This run uses the ASAP7 PDK with modified .lib files. The gates' delay, capacitance and power values were changed, so the results differ from those of the original ASAP7. The other PDK files (.lef, .gds, wire RC) are unchanged.

==> config.mk <==
export PLATFORM = asap7
export DESIGN_NAME = time_alarm_core_flat
export DESIGN_NICKNAME = d
export VERILOG_FILES = /design/src/rtl/time_alarm_core_if.sv /design/src/rtl/time_alarm_core.sv /design/src/flat_wrapper.sv
export SDC_FILE = /design/constraint.sdc
export NUM_CORES = 1
export LEC_CHECK = 0
export ABC_AREA = 1
export BUFFER_PORTS_ARGS = -buffer_cell BUFx2_ASAP7_75t_R
export CELL_PAD_IN_SITES_DETAIL_PLACEMENT = 0
export CELL_PAD_IN_SITES_GLOBAL_PLACEMENT = 1
export CORE_MARGIN = 1
export CORE_UTILIZATION = 51
export CORNER = WC
export DETAILED_ROUTE_END_ITERATION = 16
export HOLD_SLACK_MARGIN = 15.0
export PLACE_DENSITY_LB_ADDON = 0.1
export SYNTH_ARGS = -nofsm -noshare
export SYNTH_HDL_FRONTEND = slang
export SYNTH_SLANG_ARGS = --single-unit
export WC_NLDM_LIB_FILES = /design/modified/asap7sc7p5t_AO_RVT_SS_nldm_211120.lib /design/modified/asap7sc7p5t_INVBUF_RVT_SS_nldm_220122.lib /design/modified/asap7sc7p5t_OA_RVT_SS_nldm_211120.lib /design/modified/asap7sc7p5t_SIMPLE_RVT_SS_nldm_211120.lib /design/modified/asap7sc7p5t_SEQ_RVT_SS_nldm_220123.lib
==> constraint.sdc <==
# times in ps, capacitances in fF
create_clock -name clk -period 600 [get_ports clk]
set_clock_uncertainty 5 [all_clocks]
set_input_delay 30 -clock clk [delete_from_list [all_inputs] [get_ports clk]]
set_output_delay 30 -clock clk [all_outputs]
set_load 1 [all_outputs]
==> src/rtl/time_alarm_core_if.sv <==
// rtl/time_alarm_core_if.sv - pulse inputs and time/alarm outputs of time_alarm_core
interface time_alarm_core_if;
    logic       tick_1hz;
    logic       sec_adj;
    logic       min_adj;
    logic       hrs_adj;
    logic       al_adj;
    logic       al_toggle;
    logic [5:0] seconds;
    logic [5:0] minutes;
    logic [3:0] hours;
    logic [5:0] al_minutes;
    logic [3:0] al_hours;
    logic       al_on;
    logic       ringing;
    logic       bell_visible;
    logic       buzzer_out;

    modport master (
        output tick_1hz, sec_adj, min_adj, hrs_adj, al_adj, al_toggle,
        input  seconds, minutes, hours, al_minutes, al_hours,
        input  al_on, ringing, bell_visible, buzzer_out
    );

    modport slave (
        input  tick_1hz, sec_adj, min_adj, hrs_adj, al_adj, al_toggle,
        output seconds, minutes, hours, al_minutes, al_hours,
        output al_on, ringing, bell_visible, buzzer_out
    );
endinterface

==> src/rtl/time_alarm_core.sv <==
// rtl/time_alarm_core.sv - 12-hour timekeeping, alarm FSM and gated buzzer tone
// Optional snooze state enabled by defining TAC_SNOOZE_EN.
module time_alarm_core #(
    parameter int TONE_HALF      = 5000,
    parameter int RING_SECONDS   = 60,
    parameter int SNOOZE_SECONDS = 120
) (
    input  logic               clk,
    input  logic               reset,
    time_alarm_core_if.slave   bus
);
    localparam int TW = (TONE_HALF > 1) ? $clog2(TONE_HALF) : 1;

    if (RING_SECONDS < 1 || RING_SECONDS > 255) begin : g_bad_ring
        $error("RING_SECONDS must be 1..255");
    end
    if (SNOOZE_SECONDS < 1 || SNOOZE_SECONDS > 255) begin : g_bad_snooze
        $error("SNOOZE_SECONDS must be 1..255");
    end

`ifdef TAC_SNOOZE_EN
    typedef enum logic [2:0] {IDLE, ARMED, RINGING, DONE, SNOOZE} state_t;
`else
    typedef enum logic [1:0] {IDLE, ARMED, RINGING, DONE} state_t;
`endif

    state_t        state, state_next;
    logic [5:0]    sec_r, min_r, al_min_r;
    logic [3:0]    hrs_r, al_hrs_r;
    logic          tick_pending;
    logic [7:0]    ring_cnt, ring_cnt_next;
    logic          beep_phase, beep_next;
    logic [TW-1:0] tone_cnt;
    logic          tone, tone_next;
    logic          al_on_r, ringing_r, bell_r, buzzer_r;

    logic any_adj, apply_tick, match, snooze_req, al_step;

    assign any_adj    = bus.sec_adj | bus.min_adj | bus.hrs_adj | bus.al_adj;
    assign apply_tick = (bus.tick_1hz | tick_pending) & ~any_adj;
    assign match      = (hrs_r == al_hrs_r) && (min_r == al_min_r);
`ifdef TAC_SNOOZE_EN
    assign snooze_req = bus.al_adj && (state == RINGING);
`else
    assign snooze_req = 1'b0;
`endif
    // A snooze request consumes al_adj instead of moving the alarm time.
    assign al_step   = bus.al_adj & ~snooze_req;
    assign tone_next = tone ^ (tone_cnt == TW'(TONE_HALF - 1));

    always_ff @(posedge clk) begin
        if (reset) begin
            sec_r        <= '0;
            min_r        <= '0;
            hrs_r        <= '0;
            al_min_r     <= '0;
            al_hrs_r     <= '0;
            tick_pending <= 1'b0;
        end else begin
            tick_pending <= any_adj ? (bus.tick_1hz | tick_pending)
                                    : (bus.tick_1hz & tick_pending);
            if (apply_tick) begin
                if (sec_r == 6'd59) begin
                    sec_r <= '0;
                    if (min_r == 6'd59) begin
                        min_r <= '0;
                        hrs_r <= (hrs_r == 4'd11) ? 4'd0 : hrs_r + 4'd1;
                    end else begin
                        min_r <= min_r + 6'd1;
                    end
                end else begin
                    sec_r <= sec_r + 6'd1;
                end
            end
            // apply_tick and the adjusts are mutually exclusive, so no field is written twice.
            if (bus.sec_adj) sec_r <= (sec_r == 6'd59) ? 6'd0 : sec_r + 6'd1;
            if (bus.min_adj) min_r <= (min_r == 6'd59) ? 6'd0 : min_r + 6'd1;
            if (bus.hrs_adj) hrs_r <= (hrs_r == 4'd11) ? 4'd0 : hrs_r + 4'd1;
            if (al_step) begin
                if (al_min_r >= 6'd50) begin
                    al_min_r <= al_min_r - 6'd50;
                    al_hrs_r <= (al_hrs_r == 4'd11) ? 4'd0 : al_hrs_r + 4'd1;
                end else begin
                    al_min_r <= al_min_r + 6'd10;
                end
            end
        end
    end

`ifdef TAC_SNOOZE_EN
    logic [7:0] snooze_cnt, snooze_cnt_next;
    always_ff @(posedge clk) begin
        if (reset) snooze_cnt <= '0;
        else       snooze_cnt <= snooze_cnt_next;
    end
`endif

    always_comb begin
        state_next    = state;
        ring_cnt_next = ring_cnt;
        beep_next     = bus.tick_1hz ? ~beep_phase : beep_phase;
`ifdef TAC_SNOOZE_EN
        snooze_cnt_next = snooze_cnt;
`endif
        if (bus.al_toggle) begin
            state_next = (state == IDLE) ? ARMED : IDLE;
        end else begin
            case (state)
                IDLE: ;
                ARMED: if (match) begin
                    state_next    = RINGING;
                    ring_cnt_next = '0;
                    beep_next     = 1'b1;
                end
                RINGING: begin
                    if (snooze_req) begin
                        state_next = state_t'(3'd4);
`ifdef TAC_SNOOZE_EN
                        snooze_cnt_next = '0;
`endif
                    end else if (apply_tick) begin
                        if (ring_cnt == 8'(RING_SECONDS - 1)) state_next = DONE;
                        else ring_cnt_next = ring_cnt + 8'd1;
                    end
                end
                DONE: if (!match) state_next = ARMED;
`ifdef TAC_SNOOZE_EN
                SNOOZE: if (apply_tick) begin
                    if (snooze_cnt == 8'(SNOOZE_SECONDS - 1)) begin
                        state_next    = RINGING;
                        ring_cnt_next = '0;
                    end else begin
                        snooze_cnt_next = snooze_cnt + 8'd1;
                    end
                end
`endif
                default: state_next = IDLE;
            endcase
        end
    end

    // Status outputs are registered from next-state values so they line up with the state register.
    always_ff @(posedge clk) begin
        if (reset) begin
            state      <= IDLE;
            ring_cnt   <= '0;
            beep_phase <= 1'b0;
            tone_cnt   <= '0;
            tone       <= 1'b0;
            al_on_r    <= 1'b0;
            ringing_r  <= 1'b0;
            bell_r     <= 1'b0;
            buzzer_r   <= 1'b0;
        end else begin
            state      <= state_next;
            ring_cnt   <= ring_cnt_next;
            beep_phase <= beep_next;
            tone_cnt   <= (tone_cnt == TW'(TONE_HALF - 1)) ? '0 : tone_cnt + 1'b1;
            tone       <= tone_next;
            al_on_r    <= (state_next != IDLE);
            ringing_r  <= (state_next == RINGING);
            bell_r     <= (state_next != IDLE) && ((state_next != RINGING) || beep_next);
            buzzer_r   <= (state_next == RINGING) && beep_next && tone_next;
        end
    end

    assign bus.seconds      = sec_r;
    assign bus.minutes      = min_r;
    assign bus.hours        = hrs_r;
    assign bus.al_minutes   = al_min_r;
    assign bus.al_hours     = al_hrs_r;
    assign bus.al_on        = al_on_r;
    assign bus.ringing      = ringing_r;
    assign bus.bell_visible = bell_r;
    assign bus.buzzer_out   = buzzer_r;
endmodule

==> src/flat_wrapper.sv <==
// flat-port wrapper written by rule: the top's interface ports become plain ports
module time_alarm_core_flat 
#(
    parameter int TONE_HALF      = 5000,
    parameter int RING_SECONDS   = 60,
    parameter int SNOOZE_SECONDS = 120
)
  (clk, reset, bus_tick_1hz, bus_sec_adj, bus_min_adj, bus_hrs_adj, bus_al_adj, bus_al_toggle, bus_seconds, bus_minutes, bus_hours, bus_al_minutes, bus_al_hours, bus_al_on, bus_ringing, bus_bell_visible, bus_buzzer_out);
  time_alarm_core_if bus_i ();
  input  logic clk;
  input  logic reset;
  input wire logic [$bits(bus_i.tick_1hz)-1:0] bus_tick_1hz;
  input wire logic [$bits(bus_i.sec_adj)-1:0] bus_sec_adj;
  input wire logic [$bits(bus_i.min_adj)-1:0] bus_min_adj;
  input wire logic [$bits(bus_i.hrs_adj)-1:0] bus_hrs_adj;
  input wire logic [$bits(bus_i.al_adj)-1:0] bus_al_adj;
  input wire logic [$bits(bus_i.al_toggle)-1:0] bus_al_toggle;
  output wire logic [$bits(bus_i.seconds)-1:0] bus_seconds;
  output wire logic [$bits(bus_i.minutes)-1:0] bus_minutes;
  output wire logic [$bits(bus_i.hours)-1:0] bus_hours;
  output wire logic [$bits(bus_i.al_minutes)-1:0] bus_al_minutes;
  output wire logic [$bits(bus_i.al_hours)-1:0] bus_al_hours;
  output wire logic [$bits(bus_i.al_on)-1:0] bus_al_on;
  output wire logic [$bits(bus_i.ringing)-1:0] bus_ringing;
  output wire logic [$bits(bus_i.bell_visible)-1:0] bus_bell_visible;
  output wire logic [$bits(bus_i.buzzer_out)-1:0] bus_buzzer_out;
  assign bus_i.tick_1hz = bus_tick_1hz;
  assign bus_i.sec_adj = bus_sec_adj;
  assign bus_i.min_adj = bus_min_adj;
  assign bus_i.hrs_adj = bus_hrs_adj;
  assign bus_i.al_adj = bus_al_adj;
  assign bus_i.al_toggle = bus_al_toggle;
  assign bus_seconds = bus_i.seconds;
  assign bus_minutes = bus_i.minutes;
  assign bus_hours = bus_i.hours;
  assign bus_al_minutes = bus_i.al_minutes;
  assign bus_al_hours = bus_i.al_hours;
  assign bus_al_on = bus_i.al_on;
  assign bus_ringing = bus_i.ringing;
  assign bus_bell_visible = bus_i.bell_visible;
  assign bus_buzzer_out = bus_i.buzzer_out;
  time_alarm_core #(.TONE_HALF(TONE_HALF), .RING_SECONDS(RING_SECONDS), .SNOOZE_SECONDS(SNOOZE_SECONDS)) u_core (.clk(clk), .reset(reset), .bus(bus_i));
endmodule
==> asap7_excerpts/config.mk <==
# Excerpt of asap7/config.mk
# The design's config.mk overrides what is set with ?=.
export DONT_USE_CELLS          = *x1p*_ASAP7* *xp*_ASAP7*
export DONT_USE_CELLS          += SDF* ICG*
export PLACE_DENSITY ?= 0.60
export MIN_ROUTING_LAYER       ?= M2
export MIN_CLK_ROUTING_LAYER   ?= M4
export MAX_ROUTING_LAYER       ?= M7
==> asap7_excerpts/tech.lef <==
# Excerpt of asap7/lef/asap7_tech_1x_201209.lef
LAYER M2
  TYPE ROUTING ;
  DIRECTION HORIZONTAL ;
  WIDTH 0.018 ;
  PITCH 0.045 0.036 ;
END M2
LAYER M3
  TYPE ROUTING ;
  DIRECTION VERTICAL ;
  PITCH 0.036 ;
  WIDTH 0.018 ;
END M3
LAYER M4
  TYPE ROUTING ;
  DIRECTION HORIZONTAL ;
  PITCH 0.048 ;
  WIDTH 0.024 ;
END M4
LAYER M5
  TYPE ROUTING ;
  DIRECTION VERTICAL ;
  PITCH 0.048 ;
  WIDTH 0.024 ;
END M5
LAYER M6
  TYPE ROUTING ;
  DIRECTION HORIZONTAL ;
  PITCH 0.064 ;
  WIDTH 0.032 ;
END M6
LAYER M7
  TYPE ROUTING ;
  DIRECTION VERTICAL ;
  PITCH 0.064 ;
  WIDTH 0.032 ;
  TYPE ROUTING ;
  DIRECTION VERTICAL ;
END M7
# Excerpt of asap7/lef/asap7sc7p5t_28_R_1x_220121a.lef
SITE asap7sc7p5t
  CLASS CORE ;
  SIZE 0.054 BY 0.270 ;
END asap7sc7p5t
==> asap7_excerpts/setRC.tcl <==
# Excerpt of asap7/setRC.tcl
# kohm/um and fF/um, for estimates until the routed wires are extracted.
set_layer_rc -layer M2 -resistance 4.62311E-02 -capacitance 1.84542E-01
set_layer_rc -layer M3 -resistance 3.63251E-02 -capacitance 1.53955E-01
set_layer_rc -layer M4 -resistance 2.03083E-02 -capacitance 1.89434E-01
set_layer_rc -layer M5 -resistance 1.93005E-02 -capacitance 1.71593E-01
set_layer_rc -layer M6 -resistance 1.18619E-02 -capacitance 1.76146E-01
set_layer_rc -layer M7 -resistance 1.25311E-02 -capacitance 1.47030E-01
set_wire_rc -signal -resistance 3.23151E-02 -capacitance 1.73323E-01
set_wire_rc -clock -resistance 5.13971E-02 -capacitance 1.44549E-01
==> asap7_excerpts/modified/cells.lib <==
/* modified .lib: these are not the original PDK's values */
/* An excerpt, not the whole library; the values are the modified ones that the flow read. Cells:
   for some kinds of gate, the type with the most instances after synthesis (run 1). Some cells of
   the worst setup path after synthesis (run 1) are included. Delay tables are given for some arcs
   of that path, cut to the rows and columns near its slews and loads. Of an arc's conditions, only
   those that set its delay on the path are kept. Further tables are examples, with their first few
   index points only. All files have the units and conditions of the first. Other cells, attributes
   and tables are omitted. */
/* /design/modified/asap7sc7p5t_AO_RVT_SS_nldm_211120.lib (modified) */
library (asap7sc7p5t_AO_RVT_SS_nldm_211120) {
  delay_model : table_lookup;
  capacitive_load_unit (1,ff);
  leakage_power_unit : "1pW";
  time_unit : "1ps";
  voltage_unit : "1V";
  nom_voltage : 0.63;
  lu_table_template (delay_template_7x7_x1) {
    variable_1 : input_net_transition;
    variable_2 : total_output_net_capacitance;
  }
  cell (AO21x1_ASAP7_75t_R) {
    area : 0.08748;
    leakage_power () {
      value : 1037.12;
    }
    pin (Y) {
      direction : output;
      function : "(A1 * A2) + (B)";
      timing () {
        related_pin : "A1";
        timing_sense : positive_unate;
        timing_type : combinational;
        cell_rise (delay_template_7x7_x1) {
          index_1 ("5, 10, 20");
          index_2 ("0.72, 1.44, 2.88");
          values ( \
            "32.3801, 39.2704, 51.965", \
            "34.0371, 40.9315, 53.6242", \
            "37.242, 44.0913, 56.7882" \
          );
        }
      }
    }
    pin (A1) {
      direction : input;
      capacitance : 0.499071;
    }
    pin (A2) {
      direction : input;
      capacitance : 0.512404;
    }
    pin (B) {
      direction : input;
      capacitance : 0.513267;
    }
  }
}
/* /design/modified/asap7sc7p5t_INVBUF_RVT_SS_nldm_220122.lib (modified) */
library (asap7sc7p5t_INVBUF_RVT_SS_nldm_211120) {
  lu_table_template (delay_template_7x7_x1) {
    variable_1 : input_net_transition;
    variable_2 : total_output_net_capacitance;
  }
  power_lut_template (power_template_7x7_x1) {
    variable_1 : input_transition_time;
    variable_2 : total_output_net_capacitance;
  }
  cell (BUFx3_ASAP7_75t_R) {
    area : 0.08748;
    leakage_power () {
      value : 1527.58;
    }
    pin (Y) {
      direction : output;
      function : "A";
      timing () {
        related_pin : "A";
        timing_sense : positive_unate;
        timing_type : combinational;
        cell_rise (delay_template_7x7_x1) {
          index_1 ("5, 10");
          index_2 ("1.44, 2.88");
          values ( \
            "27.4476, 32.2419", \
            "29.6987, 34.4725" \
          );
        }
      }
    }
    pin (A) {
      direction : input;
      capacitance : 0.511305;
    }
  }
  cell (INVx1_ASAP7_75t_R) {
    area : 0.04374;
    leakage_power () {
      value : 466.724;
    }
    pin (Y) {
      direction : output;
      function : "!A";
      timing () {
        related_pin : "A";
        timing_sense : negative_unate;
        timing_type : combinational;
        cell_rise (delay_template_7x7_x1) {
          index_1 ("5, 10");
          index_2 ("0.72, 1.44");
          values ( \
            "8.34627, 12.2836", \
            "9.83262, 13.7971" \
          );
        }
      }
      internal_power () {
        related_pin : "A";
        rise_power (power_template_7x7_x1) {
          index_1 ("5, 10, 20");
          index_2 ("0.72, 1.44, 2.88");
          values ( \
            "0.0795791, 0.0808076, 0.0816809", \
            "0.0773042, 0.0790553, 0.0800847", \
            "0.0746976, 0.0759082, 0.0771983" \
          );
        }
      }
    }
    pin (A) {
      direction : input;
      capacitance : 0.630855;
    }
  }
}
/* /design/modified/asap7sc7p5t_OA_RVT_SS_nldm_211120.lib (modified) */
library (asap7sc7p5t_OA_RVT_SS_nldm_211120) {
  lu_table_template (delay_template_7x7_x1) {
    variable_1 : input_net_transition;
    variable_2 : total_output_net_capacitance;
  }
  cell (OA21x2_ASAP7_75t_R) {
    area : 0.10206;
    leakage_power () {
      value : 1123.06;
    }
    pin (Y) {
      direction : output;
      function : "(A1 * B) + (A2 * B)";
      timing () {
        related_pin : "A1";
        timing_sense : positive_unate;
        timing_type : combinational;
        cell_rise (delay_template_7x7_x1) {
          index_1 ("5, 10, 20");
          index_2 ("1.44, 2.88");
          values ( \
            "34.7269, 41.3994", \
            "36.4877, 43.1694", \
            "40.4578, 47.1077" \
          );
        }
      }
    }
    pin (A1) {
      direction : input;
      capacitance : 0.595086;
    }
    pin (A2) {
      direction : input;
      capacitance : 0.629792;
    }
    pin (B) {
      direction : input;
      capacitance : 0.616665;
    }
  }
}
/* /design/modified/asap7sc7p5t_SIMPLE_RVT_SS_nldm_211120.lib (modified) */
library (asap7sc7p5t_SIMPLE_RVT_SS_nldm_211120) {
  lu_table_template (delay_template_7x7_x1) {
    variable_1 : input_net_transition;
    variable_2 : total_output_net_capacitance;
  }
  power_lut_template (power_template_7x7_x1) {
    variable_1 : input_transition_time;
    variable_2 : total_output_net_capacitance;
  }
  cell (AND3x1_ASAP7_75t_R) {
    area : 0.08748;
    leakage_power () {
      value : 1130.85;
    }
    pin (Y) {
      direction : output;
      function : "(A * B * C)";
      timing () {
        related_pin : "A";
        timing_sense : positive_unate;
        timing_type : combinational;
        cell_rise (delay_template_7x7_x1) {
          index_1 ("5, 10, 20");
          index_2 ("0.72, 1.44, 2.88");
          values ( \
            "42.0719, 49.7254, 63.0031", \
            "43.66, 51.2684, 64.584", \
            "47.3002, 54.931, 68.2373" \
          );
        }
      }
    }
    pin (A) {
      direction : input;
      capacitance : 0.614508;
    }
    pin (B) {
      direction : input;
      capacitance : 0.572469;
    }
    pin (C) {
      direction : input;
      capacitance : 0.571584;
    }
  }
  cell (FAx1_ASAP7_75t_R) {
    area : 0.20412;
    leakage_power () {
      value : 1983.11;
    }
    pin (CON) {
      direction : output;
      function : "(!A * !B) + (!A * !CI) + (!B * !CI)";
      timing () {
        related_pin : "A";
        timing_sense : negative_unate;
        timing_type : combinational;
        cell_rise (delay_template_7x7_x1) {
          index_1 ("5, 10, 20");
          index_2 ("0.72, 1.44, 2.88");
          values ( \
            "35.4094, 46.7372, 69.2025", \
            "37.4778, 48.8403, 71.3594", \
            "41.1313, 52.5342, 75.0322" \
          );
        }
      }
    }
    pin (SN) {
      direction : output;
      function : "(A * B * !CI) + (A * !B * CI) + (!A * B * CI) + (!A * !B * !CI)";
    }
    pin (A) {
      direction : input;
      capacitance : 1.81593;
    }
    pin (B) {
      direction : input;
      capacitance : 1.98695;
    }
    pin (CI) {
      direction : input;
      capacitance : 1.50779;
    }
  }
  cell (NAND2x1_ASAP7_75t_R) {
    area : 0.08748;
    leakage_power () {
      value : 785.323;
    }
    pin (Y) {
      direction : output;
      function : "(!A) + (!B)";
      timing () {
        related_pin : "A";
        timing_sense : negative_unate;
        timing_type : combinational;
        cell_rise (delay_template_7x7_x1) {
          index_1 ("5, 10, 20, 40");
          index_2 ("0.72, 1.44");
          values ( \
            "16.6058, 21.8713", \
            "18.4298, 23.7405", \
            "22.3544, 27.6329", \
            "29.752, 35.7972" \
          );
        }
      }
    }
    pin (A) {
      direction : input;
      capacitance : 0.887903;
    }
    pin (B) {
      direction : input;
      capacitance : 0.887466;
    }
  }
  cell (NAND2x2_ASAP7_75t_R) {
    area : 0.1458;
    pin (Y) {
      direction : output;
      function : "(!A) + (!B)";
      timing () {
        related_pin : "A";
        timing_sense : negative_unate;
        timing_type : combinational;
        cell_rise (delay_template_7x7_x1) {
          index_1 ("20, 40");
          index_2 ("2.88, 5.76");
          values ( \
            "27.4377, 37.7709", \
            "35.6723, 46.2399" \
          );
        }
      }
    }
    pin (A) {
      direction : input;
      capacitance : 1.71957;
    }
    pin (B) {
      direction : input;
      capacitance : 1.83451;
    }
  }
  cell (NOR2x1_ASAP7_75t_R) {
    area : 0.08748;
    leakage_power () {
      value : 541.012;
    }
    pin (Y) {
      direction : output;
      function : "(!A * !B)";
      timing () {
        related_pin : "B";
        timing_sense : negative_unate;
        timing_type : combinational;
        cell_fall (delay_template_7x7_x1) {
          index_1 ("10, 20, 40, 80");
          index_2 ("0.72, 1.44, 2.88");
          values ( \
            "8.77677, 11.5393, 16.832", \
            "11.4399, 14.2679, 19.5421", \
            "15.2423, 19.0933, 25.108", \
            "20.6415, 26.0633, 34.3174" \
          );
        }
      }
      internal_power () {
        related_pin : "B";
        rise_power (power_template_7x7_x1) {
          index_1 ("5, 10, 20");
          index_2 ("0.72, 1.44, 2.88");
          values ( \
            "0.14325, 0.145335, 0.14648", \
            "0.13941, 0.14191, 0.144002", \
            "0.136311, 0.138346, 0.141469" \
          );
        }
      }
    }
    pin (A) {
      direction : input;
      capacitance : 0.977813;
    }
    pin (B) {
      direction : input;
      capacitance : 0.99388;
    }
  }
  cell (NOR2x2_ASAP7_75t_R) {
    area : 0.1458;
    pin (Y) {
      direction : output;
      function : "(!A * !B)";
      timing () {
        related_pin : "B";
        timing_sense : negative_unate;
        timing_type : combinational;
        cell_rise (delay_template_7x7_x1) {
          index_1 ("20, 40");
          index_2 ("11.52, 23.04, 46.08");
          values ( \
            "36.4617, 63.5414, 117.786", \
            "41.1965, 68.3053, 122.331" \
          );
        }
      }
    }
    pin (A) {
      direction : input;
      capacitance : 1.88254;
    }
    pin (B) {
      direction : input;
      capacitance : 2.00431;
    }
  }
  cell (NOR3x1_ASAP7_75t_R) {
    area : 0.16038;
    pin (Y) {
      direction : output;
      function : "(!A * !B * !C)";
      timing () {
        related_pin : "B";
        timing_sense : negative_unate;
        timing_type : combinational;
        cell_fall (delay_template_7x7_x1) {
          index_1 ("20, 40");
          index_2 ("2.88, 5.76");
          values ( \
            "22.5557, 33.0904", \
            "28.279, 38.7744" \
          );
        }
      }
    }
    pin (A) {
      direction : input;
      capacitance : 1.28612;
    }
    pin (B) {
      direction : input;
      capacitance : 1.2467;
    }
    pin (C) {
      direction : input;
      capacitance : 1.19978;
    }
  }
  cell (OR3x1_ASAP7_75t_R) {
    area : 0.08748;
    leakage_power () {
      value : 949.375;
    }
    pin (Y) {
      direction : output;
      function : "(A) + (B) + (C)";
      timing () {
        related_pin : "A";
        timing_sense : positive_unate;
        timing_type : combinational;
        cell_rise (delay_template_7x7_x1) {
          index_1 ("5, 10, 20");
          index_2 ("0.72, 1.44, 2.88");
          values ( \
            "14.6306, 18.3371, 25.4394", \
            "15.957, 19.6816, 26.8174", \
            "18.6021, 22.307, 29.3617" \
          );
        }
      }
    }
    pin (A) {
      direction : input;
      capacitance : 0.642539;
    }
    pin (B) {
      direction : input;
      capacitance : 0.597757;
    }
    pin (C) {
      direction : input;
      capacitance : 0.598366;
    }
  }
  cell (TIELOx1_ASAP7_75t_R) {
    area : 0.04374;
    leakage_power () {
      value : 0.768655;
    }
    pin (L) {
      direction : output;
      function : "0";
    }
  }
  cell (XOR2x2_ASAP7_75t_R) {
    area : 0.16038;
    leakage_power () {
      value : 1645.77;
    }
    pin (Y) {
      direction : output;
      function : "(A * !B) + (!A * B)";
      timing () {
        related_pin : "B";
        timing_sense : negative_unate;
        timing_type : combinational;
        when : "A";
        cell_rise (delay_template_7x7_x1) {
          index_1 ("20, 40, 80, 160");
          index_2 ("1.44, 2.88, 5.76");
          values ( \
            "49.0284, 54.5328, 64.0085", \
            "55.1386, 60.6279, 70.1195", \
            "64.251, 69.7264, 79.2344", \
            "77.1387, 82.6763, 92.1674" \
          );
        }
      }
    }
    pin (A) {
      direction : input;
      capacitance : 0.965871;
    }
    pin (B) {
      direction : input;
      capacitance : 1.02732;
    }
  }
}
/* /design/modified/asap7sc7p5t_SEQ_RVT_SS_nldm_220123.lib (modified) */
library (asap7sc7p5t_SEQ_RVT_SS_nldm_220123) {
  lu_table_template (delay_template_7x7) {
    variable_1 : input_net_transition;
    variable_2 : total_output_net_capacitance;
  }
  power_lut_template (passive_power_template_7x1) {
    variable_1 : input_transition_time;
  }
  cell (DFFHQNx1_ASAP7_75t_R) {
    area : 0.2916;
    leakage_power () {
      value : 2581.56;
    }
    pin (QN) {
      direction : output;
      function : "IQN";
      timing () {
        related_pin : "CLK";
        timing_sense : non_unate;
        timing_type : rising_edge;
        cell_fall (delay_template_7x7) {
          index_1 ("5, 10, 20");
          index_2 ("2.88, 5.76, 11.52");
          values ( \
            "71.3602, 86.4015, 111.049", \
            "72.7994, 87.8448, 112.488", \
            "75.6507, 90.7023, 115.302" \
          );
        }
      }
    }
    pin (CLK) {
      direction : input;
      capacitance : 0.442172;
      internal_power () {
        when : "(!D * !QN)";
        fall_power (passive_power_template_7x1) {
          index_1 ("5, 10, 20");
          values ( \
            "0.676953, 0.673798, 0.667653" \
          );
        }
      }
    }
    pin (D) {
      direction : input;
      capacitance : 0.519479;
    }
    ff (IQN,IQNN) {
      clocked_on : "CLK";
      next_state : "!D";
    }
  }
}
Results with the modified .lib:
Yosys cells after proc, flatten, opt, wreduce, memory -nomap -nowiden

Index checks and enable logic that the tools add are counted.

$add $sub $neg: 8
Multipliers: 0
Divide/modulo/power cells: 0
$lt $le $gt $ge: 1
Eq/ne operators: 16
Shift operators: 0
Muxes and demuxes: 30
Bitwise gates (word level): 10
Reductions and logical operators: 19

Operator list:

| operator                                                              | count |
|---|---|
| 6-bit 2-to-1 mux                                                      | 8 |
| 4-bit 2-to-1 mux                                                      | 6 |
| 8-bit 2-to-1 mux                                                      | 3 |
| 8-bit one-hot mux with 2 select lines                                 | 1 |
| 2-bit nonzero test                                                    | 8 |
| 13-bit by 1-bit adder with 13-bit output, second input constant       | 1 |
| 13-bit equality test, second input constant                           | 1 |
| 6-bit by 1-bit adder with 6-bit output, second input constant         | 2 |
| 6-bit equality test, second input constant                            | 2 |
| 2-bit 2-to-1 mux                                                      | 5 |
| 4-bit by 1-bit adder with 4-bit output, second input constant         | 2 |
| 8-bit by 1-bit adder with 8-bit output, second input constant         | 1 |
| 4-bit equality test, second input constant                            | 2 |
| 8-bit by 6-bit equality test with 1-bit output, second input constant | 1 |
| 6-bit by 4-bit adder with 6-bit output, second input constant         | 1 |
| 2-bit equality test, second input constant                            | 3 |
| 6-bit equality test                                                   | 1 |
| 6-bit >= comparator, second input constant                            | 1 |
| 1-bit 2-to-1 mux                                                      | 6 |
| 2-bit one-hot mux with 3 select lines                                 | 1 |
| 6-bit subtractor, second input constant                               | 1 |
| 5-bit AND reduction                                                   | 1 |
| 4-bit equality test                                                   | 1 |
| 1-bit logical AND                                                     | 4 |
| other kinds (12)                                                      | 21 |

Register bits after elaboration: 56
Latch bits: 0
RAM bits: 0
Bits in read-only memories: 0
Input port bits: 8
Output and inout bits: 30
Logic and storage cells: 99
Memories: 0

Longest topological paths before layout

Gate-level depths: netlist (run 1).

Depth after elaboration: 11
Depth in mapped cells: 12
Mapped depth without buffers: 11

Worst setup path before layout (run 1)

No wires, ideal clock.

Kind: reg2reg
Start: register u_core.al_min_r[1] (netlist: u_core.bus.al_minutes[1])
End: register u_core.bell_r (netlist: u_core.bus.bell_visible)
Library setup time: 22.2 ps
Arrival: 333.1 ps
Required time: 572.8 ps
Slack: 239.6 ps
Cell stages (with the launch flop): 10
Path buffers: 0
Period minus slack after synthesis: 360.4 ps
Cell sequence: DFFHQNx1 > XOR2x2 > NOR2x1 > NAND2x1 > NOR3x1 > NOR2x2 > NOR2x1 > NAND2x2 > NOR2x1 > NOR2x1

Longest elaborated chain between the ends: 8
Elaborated cells on any way between the ends: 13
Those cells by class: eq/ne (2); mux (7); reduce/logical (4)

RTL lines:

| element                               | line                                           | text |
|---|---|---|
| start: declaration                    | time_alarm_core.sv:28                          | `logic [5:0] sec_r, min_r, al_min_r;` |
| start signal: assignment              | time_alarm_core.sv:81                          | `al_min_r <= al_min_r - 6'd50;` |
| start signal: assignment              | time_alarm_core.sv:84                          | `al_min_r <= al_min_r + 6'd10;` |
| 6-bit equality test *                 | time_alarm_core.sv:41                          | `assign match = (hrs_r == al_hrs_r) && (min_r == al_min_r);` |
| 1-bit logical AND *                   | time_alarm_core.sv:41                          |  |
| 2-bit 2-to-1 mux (on tied branches)   | time_alarm_core.sv:126, time_alarm_core.sv:110 |  |
| 2-bit one-hot mux with 3 select lines | time_alarm_core.sv:108                         | `case (state)` |
| 2-bit 2-to-1 mux                      | time_alarm_core.sv:105                         | `if (bus.al_toggle) begin` |
| 2-bit != test                         | time_alarm_core.sv:162                         | `bell_r <= (state_next != IDLE) && ((state_next != RINGING) \|\| beep_next);` |
| 1-bit logical OR                      | time_alarm_core.sv:162                         |  |
| 1-bit logical AND *                   | time_alarm_core.sv:162                         |  |
| end signal: assignment                | time_alarm_core.sv:162                         |  |
| end: declaration                      | time_alarm_core.sv:35                          | `logic al_on_r, ringing_r, bell_r, buzzer_r;` |

Mark *: on every way between the ends. The rest lies on a longest branch, timed or not.
A chain may end at the register's enable or synchronous reset.

Final worst setup path (run 1)

Start: register u_core.al_min_r[1] (netlist: u_core.bus.al_minutes[1])
End: register u_core.al_on_r (netlist: u_core.bus.al_on)

Longest elaborated chain between the ends: 6
Elaborated cells on any way between the ends: 7
Those cells by class: eq/ne (1); mux (4); reduce/logical (2)

RTL lines:

| element                                 | line                                           | text |
|---|---|---|
| 6-bit equality test *                   | time_alarm_core.sv:41                          |  |
| 1-bit logical AND *                     | time_alarm_core.sv:41                          |  |
| 2-bit 2-to-1 mux (on tied branches)     | time_alarm_core.sv:126, time_alarm_core.sv:110 |  |
| 2-bit one-hot mux with 3 select lines * | time_alarm_core.sv:108                         |  |
| 2-bit 2-to-1 mux *                      | time_alarm_core.sv:105                         |  |
| 2-bit nonzero test *                    | time_alarm_core.sv:160                         | `al_on_r <= (state_next != IDLE);` |
| end signal: assignment                  | time_alarm_core.sv:160                         |  |
| end: declaration                        | time_alarm_core.sv:35                          |  |

Marks and branches as above.

Cells and area after synthesis (run 1), for the excerpt's cell types

Instances and area:

| cell                          | count | total area (um^2) |
|---|---|---|
| NOR2x1                        | 104   | 9.098 |
| INVx1                         | 72    | 3.149 |
| DFFHQNx1                      | 55    | 16.038 |
| NOR3x1                        | 29    | 4.651 |
| NAND2x1                       | 26    | 2.274 |
| AND3x1                        | 19    | 1.662 |
| OA21x2                        | 18    | 1.837 |
| XOR2x2                        | 17    | 2.726 |
| AO21x1                        | 9     | 0.787 |
| NOR2x2                        | 7     | 1.021 |
| BUFx3                         | 7     | 0.612 |
| OR3x1                         | 7     | 0.612 |
| NAND2x2                       | 2     | 0.292 |
| FAx1                          | 1     | 0.204 |
| TIELOx1                       | 1     | 0.044 |
| types not in the excerpt (18) | 52    | 6.211 |
| all cells                     | 426   | 51.220 |

Cell delays on the worst setup path before layout (run 1)

No wires, ideal clock.

Kind: reg2reg
Clock arrival at the launching flip-flop: 0.0 ps

Arcs:

| cell     | timing arc | transitions  | slew at the input (ps) | output load (fF) | cell delay (ps) |
|---|---|---|---|---|---|
| DFFHQNx1 | CLK -> QN  | rise -> fall | 0.0                    | 5.53             | 83.7 |
| XOR2x2   | B -> Y     | fall -> rise | 62.8                   | 0.99             | 58.6 |
| NOR2x1   | B -> Y     | rise -> fall | 16.9                   | 0.86             | 11.2 |
| NAND2x1  | A -> Y     | fall -> rise | 12.8                   | 1.21             | 23.1 |
| NOR3x1   | B -> Y     | rise -> fall | 30.7                   | 3.85             | 29.2 |
| NOR2x2   | B -> Y     | fall -> rise | 39.2                   | 12.41            | 43.1 |
| NOR2x1   | B -> Y     | rise -> fall | 70.7                   | 1.66             | 25.6 |
| NAND2x2  | A -> Y     | fall -> rise | 25.5                   | 3.14             | 30.7 |
| NOR2x1   | B -> Y     | rise -> fall | 38.3                   | 0.98             | 16.3 |
| NOR2x1   | A -> Y     | fall -> rise | 15.3                   | 0.52             | 11.7 |

Arrival: 333.1 ps
Required time: 572.8 ps
Slack: 239.6 ps

Results with the modified .lib:
==> impl_results.md, run 1 <==
- Largest net degree at the start of global routing: 20
- Netlist cell types: 33
- Slew Viols, Final: 0
- # diodes: 0
- Hold Vio Cnt, Final: 0
- Crit path largest cell delay: 111 ps
- Area growth syn-to-layout: 9.48%
- Fin crit share: 70.2%
- Cell Rows: 36
- Routed WL per cell: 1.41 µm
- CP startpoint: u_core.bus.al_minutes[1]
- Min-Delay Path Depth: 5
- CTS tree: built
- Max_cap viols: 0
- Residual DRC: 0
- DP HPWL: 578 µm
- GRT Total Usage: 6.73%
- Final WS setup: 179 ps
- Yosys reg bits: 55
- Total clock sinks: 55
- CTS-repair resized insts: 0
- Critical R2R Launch: u_core.bus.al_minutes[1]
- CP Launch Type: register
- Syn_area_per_cell: 0.120 µm²
- Ports: 38
- Worst-skew pair later-pin latency: 121 ps
- Worst-path fanout max: 10
- Initial detailed-routing violation count: 46
- Worst slew pin tran: 191 ps
- Synthesized area: 51.2 µm²
- CTS clk-pin slew, worst paths: 112 ps
- Die span in x: 12.0 µm
- Ys flop type: DFFHQNx1
- Hold Buf Count CTS: 16
- Critical path endpoint: u_core.bus.al_on
- GRT Residual Overflow: 0
- Antenna viol nets, final: 0
- Die Height: 12.0 µm
- Post-CTS Setup Bufs: 0
- Power per cell area: 3710 nW/µm²
- Final wirelength: 765 µm
- Crit-path slowest cell: DFFHQNx1
- RSZ-0062 raised after global routing: false
- Clock buffer depth: 2
- Status: finished, final reports clean
- Vias in the first global route: 3,005
- Vias per cell: 5.62
- Period minus WS final: 421 ps
- Die area: 145 µm²
- Worst r2r path cells: 10
- Setup TNS: 0 ps
- Fmax: 2.37 GHz
- Clock root buffer: BUFx2
- Crit path kind: register to register
- Worst slack, placed: 217 ps
- Synth Instances: 426
- Required time of the critical path: 696 ps
- Routed vias: 3,046
- Routability Congestion: 0.511
- P_leak: 401 nW
- Setup violators final: 0
- Critical path endpoint category: register
- RR Endpoint: u_core.bus.al_on
- Synth Warn #: 1
- Core Footprint: 97.1 µm²
- Layout cell share with drive strength beyond 1: 27.4%
- CP Cell Sequence: XOR2x2 -> NOR2x1 -> NAND2x1 -> NOR3x1 -> NOR2x2 -> NOR3x1 -> BUFx2 -> NOR2x2 -> NOR2x1 -> INVx1
- Post-synth ARST share: 0%
- Rel. slew slack: 40.4%
- Drt pass-1 iters: 3
- Most common cell after layout, fill and taps aside: NOR2x1
- HP Class: input pin to register
- Final nets: 478
- Peak supply drop: 0.00151 V
- Initial core utilization: 52.7%
- Sequential share of the synthesized area: 31.3%
- IO Port Bufs: 36
- Worst EP arrival: 517 ps
- Mapped Nets: 435
- Layout fillers: 559
- Most frequent cells in the layout: NOR2x1 (104), INVx1 (72), BUFx2 (58), DFFHQNx1 (55), NOR3x1 (29)
- H-tree depth: 2
- First-pass GRT wire length: 1320 µm
- CTS buffer count: 5
- Slack of the worst reg-to-reg path: 179 ps
==> per-stage QoR <==
step	std cells	utilization, %	hold WS, ps	cell area, µm²	power, mW
after CTS	541	57.7	15.9	56.0	0.210
after floorplan	426	-	37.5	51.2	0.165
after global routing	542	57.7	17.4	56.1	0.215
after global placement	517	55.6	82.3	54.0	0.168
after detailed placement	517	55.6	84.1	54.0	0.168
final	542	57.7	25.8	56.1	0.208
==> Yosys cell counts, types with 2 or more instances <==
cell      number  area share, %
AND2x2         9            1.5
AND3x1        19            3.2
AO21x1         9            1.5
AOI21x1        7            1.6
BUFx12f        2            1.0
BUFx2          4           0.57
BUFx3          7            1.2
BUFx4f         3           0.68
BUFx6f         2           0.57
DFFHQNx1      55             31
INVx1         72            6.1
INVx2          3           0.34
INVx3          2           0.28
NAND2x1       26            4.4
NAND2x2        2           0.57
NAND3x1        2           0.63
NOR2x1       104             18
NOR2x2         7            2.0
NOR3x1        29            9.1
OA21x2        18            3.6
OAI21x1        5            1.1
OR3x1          7            1.2
OR4x1          3           0.60
XNOR2x2        4            1.3
XOR2x2        17            5.3
==> logic make-up (layout without fill, tap and decap cells) <==
kind of cell / Yosys count / count (layout) / synth area share, %
flops: 55 / 55 / 31.3
xor+xnor: 22 / 22 / 6.92
compound gates: 40 / 40 / 8.08
fa+ha+maj: 1 / 1 / 0.399
simple gates: 212 / 212 / 42.4
other cells: 1 / 1 / 0.0854
buf+inv: 95 / 139 / 10.8
==> sequential cells by signal, indices dropped and copies added (netlist names), 2 cells and up <==
signal,cells
u_core.state,2
u_core.ring_cnt,8
u_core.bus.minutes,6
u_core.bus.hours,4
u_core.tone_cnt,13
u_core.bus.seconds,6
u_core.bus.al_hours,4
u_core.bus.al_minutes,5
==> how the worst min path moves through the flow <==
stage                       start                    end  slack [ps]
6_report              bus_hrs_adj    u_core.tick_pending          26
3_3_place_gp   u_core.ring_cnt[7]     u_core.ring_cnt[7]          82
4_1_cts               bus_sec_adj  u_core.bus.seconds[5]          16
3_5_place_dp        bus_al_toggle        u_core.state[0]          84
5_1_grt               bus_hrs_adj    u_core.tick_pending          17
2_1_floorplan       bus_al_toggle        u_core.state[0]          37
==> layout make-up <==
cell class | instances | area [µm²] | share of cell area (%)
flip-flops and latches | 55 | 16.0 | 28.6
clock inverters | 3 | 0.510 | 0.910
multi-input cells | 275 | 29.6 | 52.8
tie cells | 1 | 0.0437 | 0.0780
clock buffers | 5 | 0.365 | 0.650
repair buffers | 54 | 3.95 | 7.05
inverters | 77 | 3.47 | 6.19
well taps | 72 | 2.10 | 3.74
==> report_power, final <==
group / switching, mW / leakage, nW / total (mW) / internal (mW)
logic: 0.0159 / 277 / 0.0286 / 0.0124
clock network: 0.0304 / 5.90 / 0.0425 / 0.0121
registers: 0.00337 / 118 / 0.137 / 0.134
==> worst max-delay path, delay by kind of cell (launching register included) <==
family	cells	cell delay (ps)
xor gates and xnor gates	1	61
DFF	1	111
buffers and inverters	2	57
and+or+nand+nor	7	165
==> routing by layer <==
metal  wire length, µm  global-route usage (%)
M4                  42                    2.09
M7                   0                       0
M6                   0                       0
M5                  20                    1.82
M3                 358                    13.0
M2                 344                    15.9
No activity file was read; power rests on OpenSTA's default activity.
==> inputs of run 2 (changes only) <==
CORE_UTILIZATION = 47   (was 51)
clock period = 390 ps   (was 600 ps; I/O delays follow)
Results with the modified .lib:
==> run 2 against run 1 <==
Worst hold slack improved by 1.8 ps. Global-route usage up 0.085 points. Critical path type unchanged. Largest power group unchanged. Flip-flop and latch count unchanged.
==> impl_results.md, run 2 (synthesis results as in run 1) <==
- First-pass GRT wire length: 1370 µm (was 1320 µm)
- Number of flip-flops in the largest register: 13 (unchanged)
- Peak supply drop: 0.00282 V (was 0.00151 V)
- Crit path kind: register to register (unchanged)
- Reg area: 16.1 µm² (was 16.0 µm²)
- HP Class: input pin to register (unchanged)
- Residual DRC: 0 (unchanged)
- CP most frequent cell: NOR2x1
- Routed vias: 3,267 (was 3,046)
- Worst-path fanout max: 7 (was 10)
- Power per cell area: 5500 nW/µm² (was 3710 nW/µm²)
- Clock root buffer: BUFx2 (unchanged)
- Routed WL per cell: 1.39 µm (was 1.41 µm)
- Status: finished, final reports clean (unchanged)
- RSZ-0062 raised after global routing: false (unchanged)
- CTS buffer count: 5 (unchanged)
- Area growth syn-to-layout: 14.3% (was 9.48%)
- Die Height: 12.4 µm (was 12.0 µm)
- Drt pass-1 iters: 4 (was 3)
- H-tree depth: 2 (unchanged)
- Required time of the critical path: 488 ps (was 696 ps)
- Final wirelength: 801 µm (was 765 µm)
- Most common cell after layout, fill and taps aside: NOR2x1 (unchanged)
- Setup violators final: 0 (unchanged)
- Fmax: 2.65 GHz (was 2.37 GHz)
- Vias per cell: 5.68 (was 5.62)
- Rel. slew slack: 57.4% (was 40.4%)
- Crit-path slowest cell: DFFHQNx2 (was DFFHQNx1)
- Multi-input logic area: 29.6 µm² (unchanged)
- P_leak: 431 nW (was 401 nW)
- Max_cap viols: 0 (unchanged)
- GRT Total Usage: 6.81% (was 6.73%)
- Ports: 38 (unchanged)
- Layout cell share with drive strength beyond 1: 31.9% (was 27.4%)
- Initial core utilization: 48.1% (was 52.7%)
- DP HPWL: 614 µm (was 578 µm)
- Cell family with the largest share of critical-path delay: simple AND/OR/NAND/NOR gates (unchanged)
- CTS tree: built (unchanged)
- Critical path endpoint category: register (unchanged)
- Slack of the worst reg-to-reg path: 13 ps (was 179 ps)
- Buffer and inverter count on the worst path: 2 (unchanged)
- Post-DP Area: 55.8 µm² (was 54.0 µm²)
- Worst slew pin tran: 136 ps (was 191 ps)
- CTS clk-pin slew, worst paths: 104 ps (was 112 ps)
- Core Footprint: 106 µm² (was 97.1 µm²)
- IO Port Bufs: 36 (unchanged)
- Worst EP arrival: 476 ps (was 517 ps)
- Setup TNS: 0 ps (unchanged)
- Most frequent cells in the layout: NOR2x1 (104), INVx1 (72), BUFx2 (64), DFFHQNx1 (54), NOR3x1 (29) (was NOR2x1 (104), INVx1 (72), BUFx2 (58), DFFHQNx1 (55), NOR3x1 (29))
- CP Cell Sequence: BUFx6f -> INVx3 -> NOR2x1 -> NAND2x1 -> NOR3x1 -> NOR2x2 -> NOR2x1 -> NAND2x2 -> NOR2x1 -> NOR2x1 (was XOR2x2 -> NOR2x1 -> NAND2x1 -> NOR3x1 -> NOR2x2 -> NOR3x1 -> BUFx2 -> NOR2x2 -> NOR2x1 -> INVx1)
- GRT Residual Overflow: 0 (unchanged)
- Clock buffer depth: 2 (unchanged)
- Antenna viol nets, final: 0 (unchanged)
- Slew Viols, Final: 0 (unchanged)
- Vias in the first global route: 3,231 (was 3,005)
- Die span in x: 12.4 µm (was 12.0 µm)
- Fin crit share: 96.8% (was 70.2%)
- Worst-skew pair later-pin latency: 121 ps (about the same)
- Period minus WS final: 377 ps (was 421 ps)
- Routability Congestion: 0.528 (was 0.511)
- # diodes: 0 (unchanged)
- Layout fillers: 613 (was 559)
- Cell Rows: 38 (was 36)
- Final nets: 507 (was 478)
- Total clock sinks: 55 (unchanged)
- Final instance area: 58.6 µm² (was 56.1 µm²)
- Die area: 155 µm² (was 145 µm²)
- Biggest register: u_core.tone_cnt (unchanged)
- CP Launch Type: register (unchanged)
- Hold Vio Cnt, Final: 0 (unchanged)
- Initial detailed-routing violation count: 77 (was 46)
- Largest net degree at the start of global routing: 18 (was 20)
- Crit path largest cell delay: 108 ps (was 111 ps)
- Largest registers: u_core.tone_cnt (13), u_core.ring_cnt (8) (unchanged)
[run 2: cell count changes in the layout (fill, tap and decap cells not counted)]
cell          change
BUFx6f            +3
INVx4             +1
DFFHQNx1          -1
BUFx3            +20
BUFx2             +6
DFFHQNx2          +1
INVx2             +1
INVx5             -1
CKINVDCx5p33      -1
[run 2: area by class of cell]
class,count,area share [%]
clock inverter,3,0.398
sequential,55,27.4
tap,76,3.78
tie,1,0.0747
inverter,77,5.93
timing repair buffer,83,11.2
multi-input combinational,275,50.5
clock buffer,5,0.623
[run 2: per-stage QoR]
stage	utilization (%)	cells	power (mW)	hold slack, ps	setup slack, ps
after floorplan	-	426	0.254	27.0	29.6
after global placement	52.5	540	0.262	71.6	21.1
after detailed placement	52.5	540	0.262	71.4	21.7
after CTS	54.5	570	0.322	15.2	0.799
after global routing	55.0	575	0.331	20.1	1.65
final	55.0	575	0.322	27.6	12.6
[run 2: path summary, 6_finish.rpt]
kind	from	to	cells past startpoint
worst max-delay path	u_core.bus.minutes[0]	u_core.bus.bell_visible	10
worst min register to register	u_core.ring_cnt[7]	u_core.ring_cnt[7]	3
worst max register to register	u_core.bus.minutes[0]	u_core.bus.bell_visible	10
worst min-delay path	bus_al_toggle	u_core.bus.al_on	7
[run 2: timing repair]
item                                    4_1_cts  5_1_grt
endpoints found under the setup margin        0        2
setup buffers                                 0        4
hold buffers                                 22        1
endpoints found under the hold margin        38        1
resized for setup                             0        3
[run 2: where the power goes]
group	internal (mW)	switching [mW]	leakage, nW	total (mW)
Combinational	0.0241	0.0263	308	0.0507
Sequential	0.205	0.00430	119	0.210
Clock	0.0168	0.0445	4.88	0.0613
Total	0.246	0.0751	431	0.322
[run 2: layer usage]
layer  wire (µm)  track usage, %  vias up
M3           376            13.2       91
M6             0               0        0
M4            45            2.29       25
M1             -               -     1427
M5            21            2.10        0
M2           357            15.8     1724
M7             0               0        -
[run 2: tightest hold or removal path: cells and delay by family]
kind,cells,cell delay [ps]
buffers and inverters,4,123
AND/OR/NAND/NOR,3,41
==> inputs of run 3 (changes only) <==
GPL_TIMING_DRIVEN = 0   (was not set)
Results with the modified .lib:
==> run 3 against run 2 <==
Non-clock buffer count up 7. Worst hold slack worse by 1.8 ps. Fmax down 0.72%. Largest power group unchanged. Critical endpoint is now u_core.ring_cnt[7]. Sequential share of layout area down 0.63 points. Register-to-register slack worse by 3 ps. Core utilization up 1.3 points.
==> impl_results.md, run 3 (synthesis results as in run 1) <==
- Largest net degree at the start of global routing: 19 (was 18)
- HP Class: input pin to register (unchanged)
- H-tree depth: 2 (unchanged)
- Max_cap viols: 0 (unchanged)
- CP Launch Type: register (unchanged)
- RR Endpoint: u_core.ring_cnt[7] (was u_core.bus.bell_visible)
- GRT Residual Overflow: 0 (unchanged)
- Hold Vio Cnt, Final: 0 (unchanged)
- Largest registers: u_core.tone_cnt (13), u_core.ring_cnt (8) (unchanged)
- Cell Count, Final, Fillers Out: 582 (was 575)
- Critical path endpoint category: register (unchanged)
- GRT Total Usage: 6.92% (was 6.81%)
- Worst-skew pair later-pin latency: 124 ps (was 121 ps)
- Clock buffer depth: 2 (unchanged)
- Peak supply drop: 0.00226 V (was 0.00282 V)
- CTS tree: built (unchanged)
- Post-DP Area: 55.9 µm² (was 55.8 µm²)
- Crit path kind: register to register (unchanged)
- Biggest register: u_core.tone_cnt (unchanged)
- Most common cell after layout, fill and taps aside: NOR2x1 (unchanged)
- CTS buffer count: 5 (unchanged)
- Core Footprint: 106 µm² (unchanged)
- Residual DRC: 0 (unchanged)
- Final instance area: 59.9 µm² (was 58.6 µm²)
- Fmax: 2.63 GHz (was 2.65 GHz)
- Period minus WS final: 380 ps (was 377 ps)
- Routed WL per cell: 1.38 µm (was 1.39 µm)
- Fin crit share: 97.5% (was 96.8%)
- Total clock sinks: 55 (unchanged)
- Final nets: 514 (was 507)
- Clock root buffer: BUFx2 (unchanged)
- Die span in x: 12.4 µm (unchanged)
- DP HPWL: 601 µm (was 614 µm)
- Vias per cell: 5.58 (was 5.68)
- Hold Crit Start: bus_hrs_adj (was bus_al_toggle)
- Power per cell area: 5480 nW/µm² (was 5500 nW/µm²)
- Final wirelength: 803 µm (was 801 µm)
- Routability Congestion: 0.519 (was 0.528)
- Number of flip-flops in the largest register: 13 (unchanged)
- Worst-path fanout max: 8 (was 7)
- # diodes: 0 (unchanged)
- Setup TNS: 0 ps (unchanged)
- Setup violators final: 0 (unchanged)
- Min-Delay Path Depth: 6 (was 7)
- Critical R2R Launch: u_core.bus.hours[2] (was u_core.bus.minutes[0])
- Most frequent cells in the layout: NOR2x1 (103), INVx1 (71), BUFx2 (64), DFFHQNx1 (54), NOR3x1 (29) (was NOR2x1 (104), INVx1 (72), BUFx2 (64), DFFHQNx1 (54), NOR3x1 (29))
- Ports: 38 (unchanged)
- First-pass GRT wire length: 1380 µm (was 1370 µm)
- Worst EP arrival: 477 ps (was 476 ps)
- Die Height: 12.4 µm (unchanged)
- P_leak: 449 nW (was 431 nW)
- Final core occ: 56.3% (was 55.0%)
- Status: finished, final reports clean (unchanged)
- Rel. slew slack: 57.2% (was 57.4%)
- Worst r2r path cells: 10 (unchanged)
- Layout cell share with drive strength beyond 1: 33.2% (was 31.9%)
- Slew Viols, Final: 0 (unchanged)
- Required time of the critical path: 487 ps (was 488 ps)
- Slack of the worst reg-to-reg path: 10 ps (was 13 ps)
- Antenna viol nets, final: 0 (unchanged)
- Vias in the first global route: 3,194 (was 3,231)
- Worst Hold End: u_core.bus.hours[3] (was u_core.bus.al_on)
- Die area: 155 µm² (unchanged)
- Area growth syn-to-layout: 17.0% (was 14.3%)
- CTS clk-pin slew, worst paths: 106 ps (was 104 ps)
- Routed vias: 3,246 (was 3,267)
- Initial core utilization: 48.1% (unchanged)
- Post-Place Cells: 536 (was 540)
- IO Port Bufs: 34 (was 36)
- Cell Rows: 38 (unchanged)
- Drt pass-1 iters: 2 (was 4)
- Initial detailed-routing violation count: 53 (was 77)
- Worst slew pin tran: 137 ps (was 136 ps)
-- run 3: cell count changes in the layout (fill, tap and decap cells not counted), moves of 2 or more --
cell	delta
BUFx12f	+2
INVx4	-2
BUFx4f	+4
INVx3	+2
-- run 3: repair_timing --
item | CTS | global route
setup buffers | 3 | 16
endpoints found under the setup margin | 11 | 12
resized for setup | 2 | 3
endpoints found under the hold margin | 45 | 0
hold buffers | 21 | 0
pin swaps | 2 | 3
-- run 3: where the power goes --
group          total [mW]  switching, mW  internal, mW
Clock              0.0636         0.0460        0.0176
Sequential          0.209        0.00370         0.206
Combinational      0.0553         0.0276        0.0274
-- run 3: critical path, stage by stage, from the launching register on --
cell and delay [ps]:
DFFHQNx1 78, BUFx4f 47, XOR2x1 38, NOR2x1 15, NAND2x1 18, NOR3x1 31
NOR2x2 33, BUFx3 48, NOR3x1 18, NOR2x1 15, NOR2x1 10
-- run 3: metrics by stage --
stage | worst slack, ps | power [mW] | hold WS [ps]
after floorplan | 29.6 | 0.254 | 27.0
after global placement | 2.77 | 0.263 | 75.1
after detailed placement | 0.571 | 0.263 | 74.1
after CTS | 0.519 | 0.326 | 20.8
after global routing | -0.0444 | 0.338 | 19.4
final | 9.85 | 0.328 | 25.8
-- run 3: cell type report --
cell class	count	area (µm²)
Sequential cell	55	16.1
Fill cell	619	46.4
Multi-Input combinational cell	275	29.7
Inverter	77	3.48
Clock inverter	3	0.467
Tie cell	1	0.0437
Timing Repair Buffer	74	5.73
Clock buffer	5	0.365
Tap cell	76	2.22
Buffer	16	1.92
-- run 3: how the worst max path moves through the flow --
| stage | slack [ps] | start | end |
|---|---|---|---|
| after CTS | 0.5 | u_core.bus.al_hours[1] | u_core.bus.bell_visible |
| after floorplan | 30 | u_core.bus.al_minutes[1] | u_core.bus.bell_visible |
| after detailed placement | 0.6 | u_core.tone_cnt[0] | u_core.tone_cnt[6] |
| after global placement | 3 | u_core.tone_cnt[0] | u_core.tone_cnt[6] |
| final | 10 | u_core.bus.hours[2] | u_core.ring_cnt[7] |
| after global routing | -0.04 | u_core.bus.seconds[4] | u_core.bus.hours[2] |
-- run 3: metal layers --
layer | routed length [µm] | global-route usage [%] | vias up
M7 | 0 | 0 | -
M6 | 0 | 0 | 0
M5 | 22 | 2.42 | 0
M4 | 45 | 2.32 | 25
M3 | 385 | 13.7 | 84
M2 | 349 | 15.4 | 1696
M1 | - | - | 1441
